### src/rtl/led_patterns_pkg.sv
// ---------------------------------------------------------------------------
// led_patterns_pkg
// Shared constants for the seven-segment display multiplexer.
//   AN_DIG0..AN_DIG3 : active-low one-hot anode codes, one per digit
//   AN_OFF           : all anodes released (no digit lit)
//   SSEG_BLANK       : all segment cathodes released (digit dark)
//   an_code()        : digit index -> anode code
// ---------------------------------------------------------------------------
package led_patterns_pkg;

   localparam int NUM_DIGITS = 4;

   localparam logic [3:0] AN_DIG0 = 4'b1110;
   localparam logic [3:0] AN_DIG1 = 4'b1101;
   localparam logic [3:0] AN_DIG2 = 4'b1011;
   localparam logic [3:0] AN_DIG3 = 4'b0111;
   localparam logic [3:0] AN_OFF  = 4'hF;

   localparam logic [7:0] SSEG_BLANK = 8'hFF;

   // Anode code for the digit currently being scanned.
   function automatic logic [3:0] an_code(input logic [1:0] sel);
      logic [3:0] code;
      code = AN_OFF;
      case (sel)
         2'd0: code = AN_DIG0;
         2'd1: code = AN_DIG1;
         2'd2: code = AN_DIG2;
         2'd3: code = AN_DIG3;
         default: code = AN_OFF;
      endcase
      return code;
   endfunction

endpackage : led_patterns_pkg

### src/rtl/led_patterns_if.sv
// ---------------------------------------------------------------------------
// led_patterns_if
// Board-pin bundle for the display wrapper.
//   btn  : per-digit enable buttons (1 = show digit)
//   sw   : raw active-low segment pattern, sw[7]=dp, sw[6:0]=g..a
//   an   : active-low digit anodes
//   sseg : active-low segment cathodes, same mapping as sw
// master = board/stimulus side, slave = display logic side.
// ---------------------------------------------------------------------------
interface led_patterns_if;

   logic [3:0] btn;
   logic [7:0] sw;
   logic [3:0] an;
   logic [7:0] sseg;

   modport master (
      output btn,
      output sw,
      input  an,
      input  sseg
   );

   modport slave (
      input  btn,
      input  sw,
      output an,
      output sseg
   );

endinterface : led_patterns_if

### src/rtl/disp_mux.sv
// ---------------------------------------------------------------------------
// disp_mux
// Time-multiplexed driver for a 4-digit common-anode seven-segment display.
// A free-running refresh counter selects one digit per quarter period using
// its two top bits; the selected digit shows the shared pattern when its
// enable is set and is blanked otherwise. Both outputs are registered so no
// combinational path exists from inputs to pins.
//   clk       : system clock
//   reset     : asynchronous active-high reset
//   en_i      : per-digit enable
//   pattern_i : active-low segment pattern
//   an_o      : active-low one-hot anodes
//   sseg_o    : active-low segment cathodes
// ---------------------------------------------------------------------------
module disp_mux
   import led_patterns_pkg::*;
#(
   parameter int REFRESH_BITS = 18
) (
   input  logic       clk,
   input  logic       reset,
   input  logic [3:0] en_i,
   input  logic [7:0] pattern_i,
   output logic [3:0] an_o,
   output logic [7:0] sseg_o
);

   localparam logic [REFRESH_BITS-1:0] CNT_ONE = {{(REFRESH_BITS-1){1'b0}}, 1'b1};

   logic [REFRESH_BITS-1:0] q_q;
   logic [REFRESH_BITS-1:0] q_d;
   logic [1:0]              sel;
   logic [NUM_DIGITS-1:0]   digit_on;
   logic [3:0]              an_q;
   logic [3:0]              an_d;
   logic [7:0]              sseg_q;
   logic [7:0]              sseg_d;

   // Natural binary wrap from all-ones back to zero keeps the scan gapless.
   assign q_d = q_q + CNT_ONE;
   assign sel = q_q[REFRESH_BITS-1 -: 2];

   // A digit lights its pattern only when it is the scanned digit and its
   // button is held; at most one bit of digit_on can be set.
   genvar gi;
   generate
      for (gi = 0; gi < NUM_DIGITS; gi++) begin : g_digit
         assign digit_on[gi] = (sel == 2'(gi)) && en_i[gi];
      end
   endgenerate

   always_comb begin
      an_d   = an_code(sel);
      sseg_d = SSEG_BLANK;
      if (|digit_on) begin
         sseg_d = pattern_i;
      end
   end

   always_ff @(posedge clk or posedge reset) begin
      if (reset) begin
         q_q    <= '0;
         an_q   <= AN_OFF;
         sseg_q <= SSEG_BLANK;
      end else begin
         q_q    <= q_d;
         an_q   <= an_d;
         sseg_q <= sseg_d;
      end
   end

   assign an_o   = an_q;
   assign sseg_o = sseg_q;

endmodule : disp_mux

### src/rtl/led_patterns_wrapper.sv
// ---------------------------------------------------------------------------
// led_patterns_wrapper
// Board-level top: buttons select which digits show the switch pattern on a
// multiplexed 4-digit seven-segment display.
//   clk   : system clock
//   reset : asynchronous active-high reset
//   io    : pin bundle (btn, sw in; an, sseg out)
// ---------------------------------------------------------------------------
module led_patterns_wrapper
   import led_patterns_pkg::*;
#(
   parameter int REFRESH_BITS = 18
) (
   input  logic           clk,
   input  logic           reset,
   led_patterns_if.slave  io
);

   disp_mux #(
      .REFRESH_BITS (REFRESH_BITS)
   ) u_disp_mux (
      .clk       (clk),
      .reset     (reset),
      .en_i      (io.btn),
      .pattern_i (io.sw),
      .an_o      (io.an),
      .sseg_o    (io.sseg)
   );

endmodule : led_patterns_wrapper

### src/flat_wrapper.sv
// flat-port wrapper written by rule: the top's interface ports become plain ports
module led_patterns_wrapper_flat import led_patterns_pkg::*;
#(
   parameter int REFRESH_BITS = 18
)
  (clk, reset, io_btn, io_sw, io_an, io_sseg);
  led_patterns_if io_i ();
  input  logic clk;
  input  logic reset;
  input wire logic [$bits(io_i.btn)-1:0] io_btn;
  input wire logic [$bits(io_i.sw)-1:0] io_sw;
  output wire logic [$bits(io_i.an)-1:0] io_an;
  output wire logic [$bits(io_i.sseg)-1:0] io_sseg;
  assign io_i.btn = io_btn;
  assign io_i.sw = io_sw;
  assign io_an = io_i.an;
  assign io_sseg = io_i.sseg;
  led_patterns_wrapper #(.REFRESH_BITS(REFRESH_BITS)) u_core (.clk(clk), .reset(reset), .io(io_i));
endmodule
### config.mk
export PLATFORM = asap7
export DESIGN_NAME = led_patterns_wrapper_flat
export DESIGN_NICKNAME = d
export VERILOG_FILES = /design/src/rtl/led_patterns_pkg.sv /design/src/rtl/led_patterns_if.sv /design/src/rtl/disp_mux.sv /design/src/rtl/led_patterns_wrapper.sv /design/src/flat_wrapper.sv
export SDC_FILE = /design/constraint.sdc
export NUM_CORES = 1
export LEC_CHECK = 0
export ABC_AREA = 0
export BUFFER_PORTS_ARGS = -buffer_cell BUFx2_ASAP7_75t_R
export CAP_MARGIN = 20
export CORE_ASPECT_RATIO = 0.6
export CORE_MARGIN = 1
export CORE_UTILIZATION = 55
export CORNER = TC
export DETAILED_ROUTE_END_ITERATION = 12
export GPL_TIMING_DRIVEN = 0
export PLACE_DENSITY = 0.8
export SYNTH_ARGS = -nofsm -noshare
export SYNTH_HDL_FRONTEND = slang
export SYNTH_SLANG_ARGS = --single-unit
### constraint.sdc
# times in ps, capacitances in fF
create_clock -name clk -period 330 [get_ports clk]
set_input_delay 66 -clock clk [delete_from_list [all_inputs] [get_ports clk]]
set_output_delay 66 -clock clk [all_outputs]
set_load 2 [all_outputs]
Word level (Yosys, flattened, before mapping)
Index checks and enable logic that the tools add are counted.
{"block": "word_totals", "wordCells": 15, "ff_bits": 30, "output_inout_bits": 12, "in_bits": 14}
{"block": "op_classes", "reduce_logical": 6, "eq_ne": 3, "n_addsub": 1, "n_mux": 2}
{"operator": "adder 18 x 1 -> 18 bit (second input constant)", "count": 1}
{"operator": "one-hot mux 4 bit (4 select lines)", "count": 1}
{"operator": "2-to-1 mux 8 bit", "count": 1}
{"operator": "== test 2 bit (second input constant)", "count": 2}
{"operator": "logical AND 1 bit", "count": 4}
{"operator": "OR reduction 4 bit", "count": 1}
{"operator": "== test 2 x 1 -> 1 bit (second input constant)", "count": 1}
{"operator": "zero test 2 bit", "count": 1}

Logic depth before layout (Yosys ltp)
Gate-level depths: netlist of the first run.
{"block": "depth", "depth_word": 4, "ltp_mapped": 5}

Worst setup path after synthesis of the first run
Ideal clock, no wire load.
{"block": "synth_timing", "path_kind": "reg2reg", "from": "register u_core.u_disp_mux.q_q[0]", "to": "register u_core.u_disp_mux.q_q[14]", "path_slack_ps": 68.0, "stages_incl_launch_ff": 5, "arrival_time_ps": 243.1, "synth_period_minus_slack_ps": 262.0, "cell_sequence": "DFFASRHQNx1 -> OR4x1 -> OR3x2 -> OR3x1 -> XOR2x2"}
{"block": "synth_via", "elab_chain_len": 1}
{"item": "from (decl)", "line_no": "disp_mux.sv:30", "rtl": "logic [REFRESH_BITS-1:0] q_q;"}
{"item": "from (signal assigned)", "line_no": "disp_mux.sv:66", "rtl": "q_q <= q_d;"}
{"item": "adder 18 x 1 -> 18 bit", "line_no": "disp_mux.sv:40", "rtl": "assign q_d = q_q + CNT_ONE;"}
{"item": "net u_core.u_disp_mux.q_d[14]", "line_no": "disp_mux.sv:31", "rtl": "logic [REFRESH_BITS-1:0] q_d;"}
The timed path passes the listed nets, and every way through them passes these cells.

Final worst setup path of the first run
Same ends and word-level chain as after synthesis.

==> results of run 1 <==
-- layout make-up --
class                      instances  area [µm²]
sequential                        30        11.4
fill                             147        8.92
clock buffer                       6       0.539
buffer                             2       0.146
timing repair buffer              25        1.82
clock inverter                     2       0.146
multi-input combinational         53        5.83
inverter                          16       0.700
tap                               32       0.933
tie                               30        1.31
-- flip-flops by register name, indices dropped and copies added, names as in the netlist --
signal,flops
u_core.u_disp_mux.sseg_o,8
u_core.u_disp_mux.an_o,4
u_core.u_disp_mux.q_q,18
-- per-stage QoR --
step	utilization [%]	hold slack, ps	worst slack (ps)
6_report	71.9	33.3	44.6
3_3_place_gp	69.7	57.4	58.1
4_1_cts	71.9	32.0	45.4
3_5_place_dp	69.7	58.2	52.9
2_1_floorplan	-	55.4	68.0
5_1_grt	71.9	28.6	37.0
-- worst reg2reg max path, stage by stage, from the launching register on --
cell	delay (ps)
DFFASRHQNx1_ASAP7_75t_R	82
OR4x1_ASAP7_75t_R	60
OR3x2_ASAP7_75t_R	53
OR3x1_ASAP7_75t_R	38
XOR2x2_ASAP7_75t_R	36
-- power by group through the flow --
| stage | clock, W | sequential, W | combinational (W) |
|---|---|---|---|
| 2_1_floorplan | 0 | 0.0000779 | 0.00000785 |
| 3_3_place_gp | 0 | 0.0000780 | 0.0000125 |
| 3_5_place_dp | 0 | 0.0000780 | 0.0000127 |
| 4_1_cts | 0.0000657 | 0.0000755 | 0.0000127 |
| 5_1_grt | 0.0000692 | 0.0000755 | 0.0000138 |
| 6_report | 0.0000650 | 0.0000755 | 0.0000128 |
-- layout by cell type (no fill, tap or decap) --
cell	synthesis	final
INVx3_ASAP7_75t_R	0	2
OAI21x1_ASAP7_75t_R	5	5
OR3x1_ASAP7_75t_R	5	5
OR4x1_ASAP7_75t_R	6	6
OR2x2_ASAP7_75t_R	12	12
TIEHIx1_ASAP7_75t_R	1	30
BUFx2_ASAP7_75t_R	2	32
NAND2x1_ASAP7_75t_R	4	4
NOR2x1_ASAP7_75t_R	1	1
INVx1_ASAP7_75t_R	16	16
DFFASRHQNx1_ASAP7_75t_R	30	30
AO21x1_ASAP7_75t_R	1	1
XNOR2x2_ASAP7_75t_R	1	1
BUFx8_ASAP7_75t_R	0	1
AND2x2_ASAP7_75t_R	4	4
XOR2x2_ASAP7_75t_R	10	10
OR3x2_ASAP7_75t_R	1	1
OA211x2_ASAP7_75t_R	1	1
AOI21x1_ASAP7_75t_R	1	1
XNOR2x1_ASAP7_75t_R	1	1
-- cell usage after synthesis --
| cell type | count |
|---|---|
| NOR2x1_ASAP7_75t_R | 1 |
| OAI21x1_ASAP7_75t_R | 5 |
| AOI21x1_ASAP7_75t_R | 1 |
| INVx1_ASAP7_75t_R | 16 |
| OR3x2_ASAP7_75t_R | 1 |
| AO21x1_ASAP7_75t_R | 1 |
| DFFASRHQNx1_ASAP7_75t_R | 30 |
| XNOR2x1_ASAP7_75t_R | 1 |
| OR4x1_ASAP7_75t_R | 6 |
| BUFx2_ASAP7_75t_R | 2 |
| OR2x2_ASAP7_75t_R | 12 |
| NAND2x1_ASAP7_75t_R | 4 |
| XOR2x2_ASAP7_75t_R | 10 |
| TIEHIx1_ASAP7_75t_R | 1 |
| OA211x2_ASAP7_75t_R | 1 |
| XNOR2x2_ASAP7_75t_R | 1 |
| AND2x2_ASAP7_75t_R | 4 |
| OR3x1_ASAP7_75t_R | 5 |
-- kinds of logic after synthesis --
kind of cell / after synthesis
simple gates: 33
xor+xnor: 12
buf+inv: 18
other cells: 1
compound gates: 8
flops: 30
-- routing by layer --
metal / up-vias / routed length, µm / global-route usage, % / part of all wire, %
M1: 404 / - / - / -
M2: 564 / 98 / 12.9 / 38
M3: 60 / 114 / 10.4 / 45
M4: 13 / 26 / 2.44 / 10
M5: 0 / 16 / 3.92 / 6.3
M6: 0 / 0 / 0 / 0
M7: - / 0 / 0 / 0
-- worst paths after layout --
path	from	endpoint	cells past startpoint
max	u_core.u_disp_mux.q_q[0]$_DFF_PP0_	u_core.u_disp_mux.q_q[14]$_DFF_PP0_	4
min	io_sw[7]	u_core.u_disp_mux.sseg_o[7]$_DFF_PP1_	2
max reg2reg	u_core.u_disp_mux.q_q[0]$_DFF_PP0_	u_core.u_disp_mux.q_q[14]$_DFF_PP0_	4
min reg2reg	u_core.u_disp_mux.q_q[15]$_DFF_PP0_	u_core.u_disp_mux.q_q[15]$_DFF_PP0_	1
max in group asynchronous	reset	u_core.u_disp_mux.an_o[2]$_DFF_PP1_	2
min in group asynchronous	reset	u_core.u_disp_mux.q_q[3]$_DFF_PP0_	2
==> reports/qor_table.md, run 1 <==
| Parameter | Reported |
| --- | --- |
| Number of cells in the finished layout apart from fillers | 196 |
| Via count of the first global-routing pass | 1013 |
| Number of cells produced by synthesis | 102 |
| Cell accounting for the most synthesized area | DFFASRHQNx1_ASAP7_75t_R |
| Final hold violations | 0 |
| Number of library cell types mapped by synthesis | 18 |
| Deepest level of the CTS H-tree | 2 |
| Number of synthesized register bits | 30 |
| Worst slew margin relative to its limit | 12.8% |
| Clock root buffer | BUFx2_ASAP7_75t_R |
| Total negative setup slack | 0 ps |
| Largest stage delay on the critical path | 82 ps |
| Overall power | 0.000153 W |
| Placed wire-length estimate | 200 µm |
| Fraction of power consumed by combinational cells | 8.4% |
| RSZ-0062 raised after global routing | no |
| Layout-stage area growth over the synthesis result | 26.0% |
| Leading post-synthesis cells by cell area | DFFASRHQNx1_ASAP7_75t_R (63%), XOR2x2_ASAP7_75t_R (8.9%), OR2x2_ASAP7_75t_R (5.8%) |
| Average wire per standard cell | 1.30 µm |
| First-pass DRT Iterations | 3 |
| Leakage dissipation | 15.9 nW |
| Adder and majority cell fraction of the synthesized area | 0% |
| Area after detailed placement | 22.1 µm² |
| Number of cells after detailed placement | 188 |
| Fraction of power consumed by the clock network | 42.4% |
| Compound-Gate Fraction of Synth Area | 5.00% |
| Xor and xnor area share after synthesis | 10.7% |
| Clock buffers created by TritonCTS | 5 |
| Arrival time at the worst endpoint | 318 ps |
| Buffering stage count on the worst path with inverters included | 0 |
| Critical path data required time | 363 ps |
| Sinks on the clock net | 30 |
| Sequential share of power | 49.3% |
| Number of buffers inserted by port buffering | 25 |
| Slack of the worst reg-to-reg path | 45 ps |
| Share of synthesized area occupied by flip-flops and latches | 62.9% |
| Average cell area after synthesis | 0.177 µm² |
| First-pass GRT wire length | 437 µm |
| Critical path class | reg2reg |
| Max rail drop VDD | 0.00175 V |
| Area of all placed cells without fillers | 22.8 µm² |
| Initial cell density of the core | 57.0% |
| Dominant combinational cell family by area after synthesis | simple AND/OR/NAND/NOR gates |
| Post-CTS clock slew at the launch and capture registers of the worst setup and hold paths | 30 ps |
| I/O Pins | 26 |
| Area share of and/or/nand/nor cells after synthesis | 16.5% |
| Type of the most critical hold path | in2reg |
| Peak clock frequency supported by timing | 3500 MHz |
| Net switching power | 0.0000452 W |
| CTS tree | done |
| Floorplan die area | 60.6 µm² |
| Transition at the pin with the smallest max-transition slack | 279 ps |
| Skew-Pair Late Insertion Delay | 51 ps |
| Count of antenna-violating nets left after detailed routing | 0 |
| Minimum clock period | 285 ps |
| Top cell family by delay on the critical path | simple AND/OR/NAND/NOR gates |
| Via/cell ratio | 5.31 |
| Internal power | 0.000108 W |
| DRC violations left | 0 |
| Detailed Route WL | 255 µm |
| Maximum number of buffers from clock root to sink | 2 |
| Number of antenna cells inserted | 0 |
| Power density over the cells | 6720 mW/mm² |
| Largest net degree at the start of global routing | 31 |
| Placer Congestion | 0.526 |
| Fin Clk Skew | 4.84 ps |
| Number of nets in the layout | 177 |
| Cell row count | 16 |
| Result of the run | complete, no violations |
| Element type at the critical path start | register |
| Highest-delay cell along the critical path | DFFASRHQNx1_ASAP7_75t_R |
| Hold bufs inserted after CTS | 0 |
| Overall global routing resource usage | 5.93% |
| Worst-path fanout max | 6 |
| Netlist area before placement | 18.1 µm² |
| Period Utilization, post-route | 86.5% |
| Switching power as a share of total power | 29.5% |
| Fraction of layout cells with a size suffix above 1 | 39.0% |
| Final setup viols | 0 |
| Cell-by-cell trace of the critical path | OR4x1 > OR3x2 > OR3x1 > XOR2x2 |
| Die boundary width | 9.40 µm |
| Fin. max-slew vios | 0 |
| Kind of end point of the critical path | register |
| Floorplan die height | 6.44 µm |
| Share of Yosys cell area claimed by the top area cell type | 62.9% |
| Max cap viols | 0 |
| Global route total overflow | 0 |
| Floorplan Core Area | 31.7 µm² |
| Synthesis Warnings | 1 |
| Iteration-0 DRC count of the detailed router | 11 |
| Buffer count from post-CTS setup fixing | 0 |
| Via count | 1041 |
| Post_cts resized | 0 |
Power figures use the tool's default switching activity.
==> inputs of run 2 (changes only) <==
--- a/config.mk
+++ b/config.mk
@@ -14,7 +14,7 @@
 export CORNER = TC
 export DETAILED_ROUTE_END_ITERATION = 12
 export GPL_TIMING_DRIVEN = 0
-export PLACE_DENSITY = 0.8
+export PLACE_DENSITY = 0.79
 export SYNTH_ARGS = -nofsm -noshare
 export SYNTH_HDL_FRONTEND = slang
 export SYNTH_SLANG_ARGS = --single-unit
==> reports/qor_table.md, run 2 (synthesis results as in run 1) <==
| Parameter | Reported |
| --- | --- |
| Number of cell instances on the worst register-to-register path | 4 |
| Via count | 1056 |
| Cell depth of the worst hold path | 2 |
| Worst-path fanout max | 6 |
| Most common cell after layout, fill and taps aside | BUFx2_ASAP7_75t_R |
| Largest net degree at the start of global routing | 31 |
| Startpoint of the tightest hold check path | io_sw[2] |
| Setup ws final | 43.6 ps |
| Post_cts resized | 0 |
| Floorplan die height | 6.44 µm |
| Wire length on M3 | 131 µm |
| Average wire per standard cell | 1.39 µm |
| Number of filler cells placed in the layout | 156 |
| Type of the most critical hold path | in2reg |
| Maximum number of buffers from clock root to sink | 2 |
| Clock root buffer | BUFx2_ASAP7_75t_R |
| Peak clock frequency supported by timing | 3490 MHz |
| Final setup viols | 0 |
| Iteration-0 DRC count of the detailed router | 13 |
| Internal power | 0.000120 W |
| Flip-flop count of the largest register, all copies and words added | 18 |
| Via count of the first global-routing pass | 1022 |
| Leakage dissipation | 16.1 nW |
| Buffer count from post-CTS setup fixing | 0 |
| Number of antenna cells inserted | 0 |
| Hold-critical path endpoint | u_core.u_disp_mux.sseg_o[2]$_DFF_PP1_ |
| First-pass GRT wire length | 464 µm |
| Total negative setup slack | 0 ps |
| Placer Congestion | 0.538 |
| Kind of end point of the critical path | register |
| Net switching power | 0.0000455 W |
| Detailed Route WL | 272 µm |
| M4 wirelength from detailed routing | 33 µm |
| Global route total overflow | 0 |
| Cell row count | 16 |
| Skew-Pair Late Insertion Delay | 51 ps |
| Commonest cells after routing, fill and taps aside | BUFx2_ASAP7_75t_R (32), DFFASRHQNx1_ASAP7_75t_R (30), TIEHIx1_ASAP7_75t_R (30) |
| Sequential share of power | 45.7% |
| Worst slew margin relative to its limit | 14.1% |
| Origin of the critical flop-to-flop path | u_core.u_disp_mux.q_q[0]$_DFF_PP0_ |
| Area taken by flip-flops and latches | 11.4 µm² |
| Fraction of power consumed by the clock network | 46.5% |
| Hold bufs inserted after CTS | 0 |
| Post-CTS clock slew at the launch and capture registers of the worst setup and hold paths | 30 ps |
| Max cap viols | 0 |
| Max rail drop VDD | 0.00160 V |
| Worst r2r dst | u_core.u_disp_mux.q_q[14]$_DFF_PP0_ |
| Placed wire-length estimate | 209 µm |
| RSZ-0062 raised after global routing | no |
| Deepest level of the CTS H-tree | 2 |
| Minimum clock period | 286 ps |
| Fraction of power consumed by combinational cells | 7.7% |
| Layout-stage area growth over the synthesis result | 26.8% |
| Die boundary width | 9.40 µm |
| Final hold violations | 0 |
| Via/cell ratio | 5.39 |
| Number of buffers inserted by port buffering | 25 |
| Period Utilization, post-route | 86.8% |
| Sinks on the clock net | 30 |
| Routed length on M2 | 94 µm |
| Register with the highest flop count | u_core.u_disp_mux.q_q |
| Transition at the pin with the smallest max-transition slack | 275 ps |
| Hold Slack | 33.3 ps |
| Critical path class | reg2reg |
| Slack of the worst reg-to-reg path | 44 ps |
| Initial cell density of the core | 57.0% |
| Floorplan Core Area | 31.7 µm² |
| Clock buffers created by TritonCTS | 5 |
| Switching power as a share of total power | 27.6% |
| I/O Pins | 26 |
| Count of antenna-violating nets left after detailed routing | 0 |
| Fin. max-slew vios | 0 |
| DRC violations left | 0 |
| Fraction of layout cells with a size suffix above 1 | 39.0% |
| Arrival time at the worst endpoint | 320 ps |
| Critical path data required time | 364 ps |
| Result of the run | complete, no violations |
| Overall power | 0.000165 W |
| CTS tree | done |
| Fin Clk Skew | 4.58 ps |
| Floorplan die area | 60.6 µm² |
| Worst setup timing slack at the placement stage | 51.4 ps |
| Number of nets in the layout | 177 |
| First-pass DRT Iterations | 2 |
| Multi-input logic area | 5.83 µm² |
| Power density over the cells | 7200 mW/mm² |
| Overall global routing resource usage | 6.30% |
| Element type at the critical path start | register |
-- run 2: power groups by stage --
stage               Combinational, W  Sequential [W]  Clock [W]
floorplan                 0.00000785       0.0000779          0
global placement           0.0000126       0.0000780          0
detailed placement         0.0000127       0.0000780          0
CTS                        0.0000127       0.0000755  0.0000778
global route               0.0000137       0.0000755  0.0000822
finish                     0.0000127       0.0000755  0.0000769
-- run 2: worst max-delay path by stage --
| stage | endpoint | from |
|---|---|---|
| finish | u_core.u_disp_mux.q_q[14]$_DFF_PP0_ | u_core.u_disp_mux.q_q[0]$_DFF_PP0_ |
| global route | u_core.u_disp_mux.q_q[14]$_DFF_PP0_ | u_core.u_disp_mux.q_q[0]$_DFF_PP0_ |
| detailed placement | u_core.u_disp_mux.q_q[14]$_DFF_PP0_ | u_core.u_disp_mux.q_q[0]$_DFF_PP0_ |
| floorplan | u_core.u_disp_mux.q_q[14]$_DFF_PP0_ | u_core.u_disp_mux.q_q[0]$_DFF_PP0_ |
| global placement | u_core.u_disp_mux.q_q[14]$_DFF_PP0_ | u_core.u_disp_mux.q_q[0]$_DFF_PP0_ |
| CTS | u_core.u_disp_mux.q_q[14]$_DFF_PP0_ | u_core.u_disp_mux.q_q[0]$_DFF_PP0_ |
-- run 2: through the flow --
| step | instances | util [%] | area [µm²] |
|---|---|---|---|
| after CTS | 196 | 72.3 | 22.9 |
| final | 196 | 72.3 | 22.9 |
| after global routing | 196 | 72.3 | 22.9 |
| after detailed placement | 188 | 69.7 | 22.1 |
| after floorplan | 131 | - | 19.4 |
| after global placement | 188 | 69.7 | 22.1 |
-- run 2: layout make-up --
type                    instances  share of cell area, %
tie cells                      30                   5.72
clock buffers                   7                   3.24
clock inverters                 1                  0.381
flip-flops and latches         30                   49.6
inverters                      16                   3.05
plain buffers                   2                  0.635
well taps                      32                   4.07
multi-input cells              53                   25.4
repair buffers                 25                   7.94
-- run 2: per-layer routing --
metal | part of all wire [%] | up-vias | global-route usage [%]
M6 | 0 | 0 | 0
M5 | 4.8 | 0 | 3.19
M7 | 0 | - | 0
M4 | 12 | 16 | 2.85
M1 | - | 403 | -
M3 | 48 | 65 | 11.8
M2 | 35 | 572 | 13.4
-- run 2: critical path, cell delays in order, from the launching register on --
cell and delay, ps:
DFFASRHQNx1_ASAP7_75t_R 83, OR4x1_ASAP7_75t_R 59, OR3x2_ASAP7_75t_R 53, OR3x1_ASAP7_75t_R 37, XOR2x2_ASAP7_75t_R 35
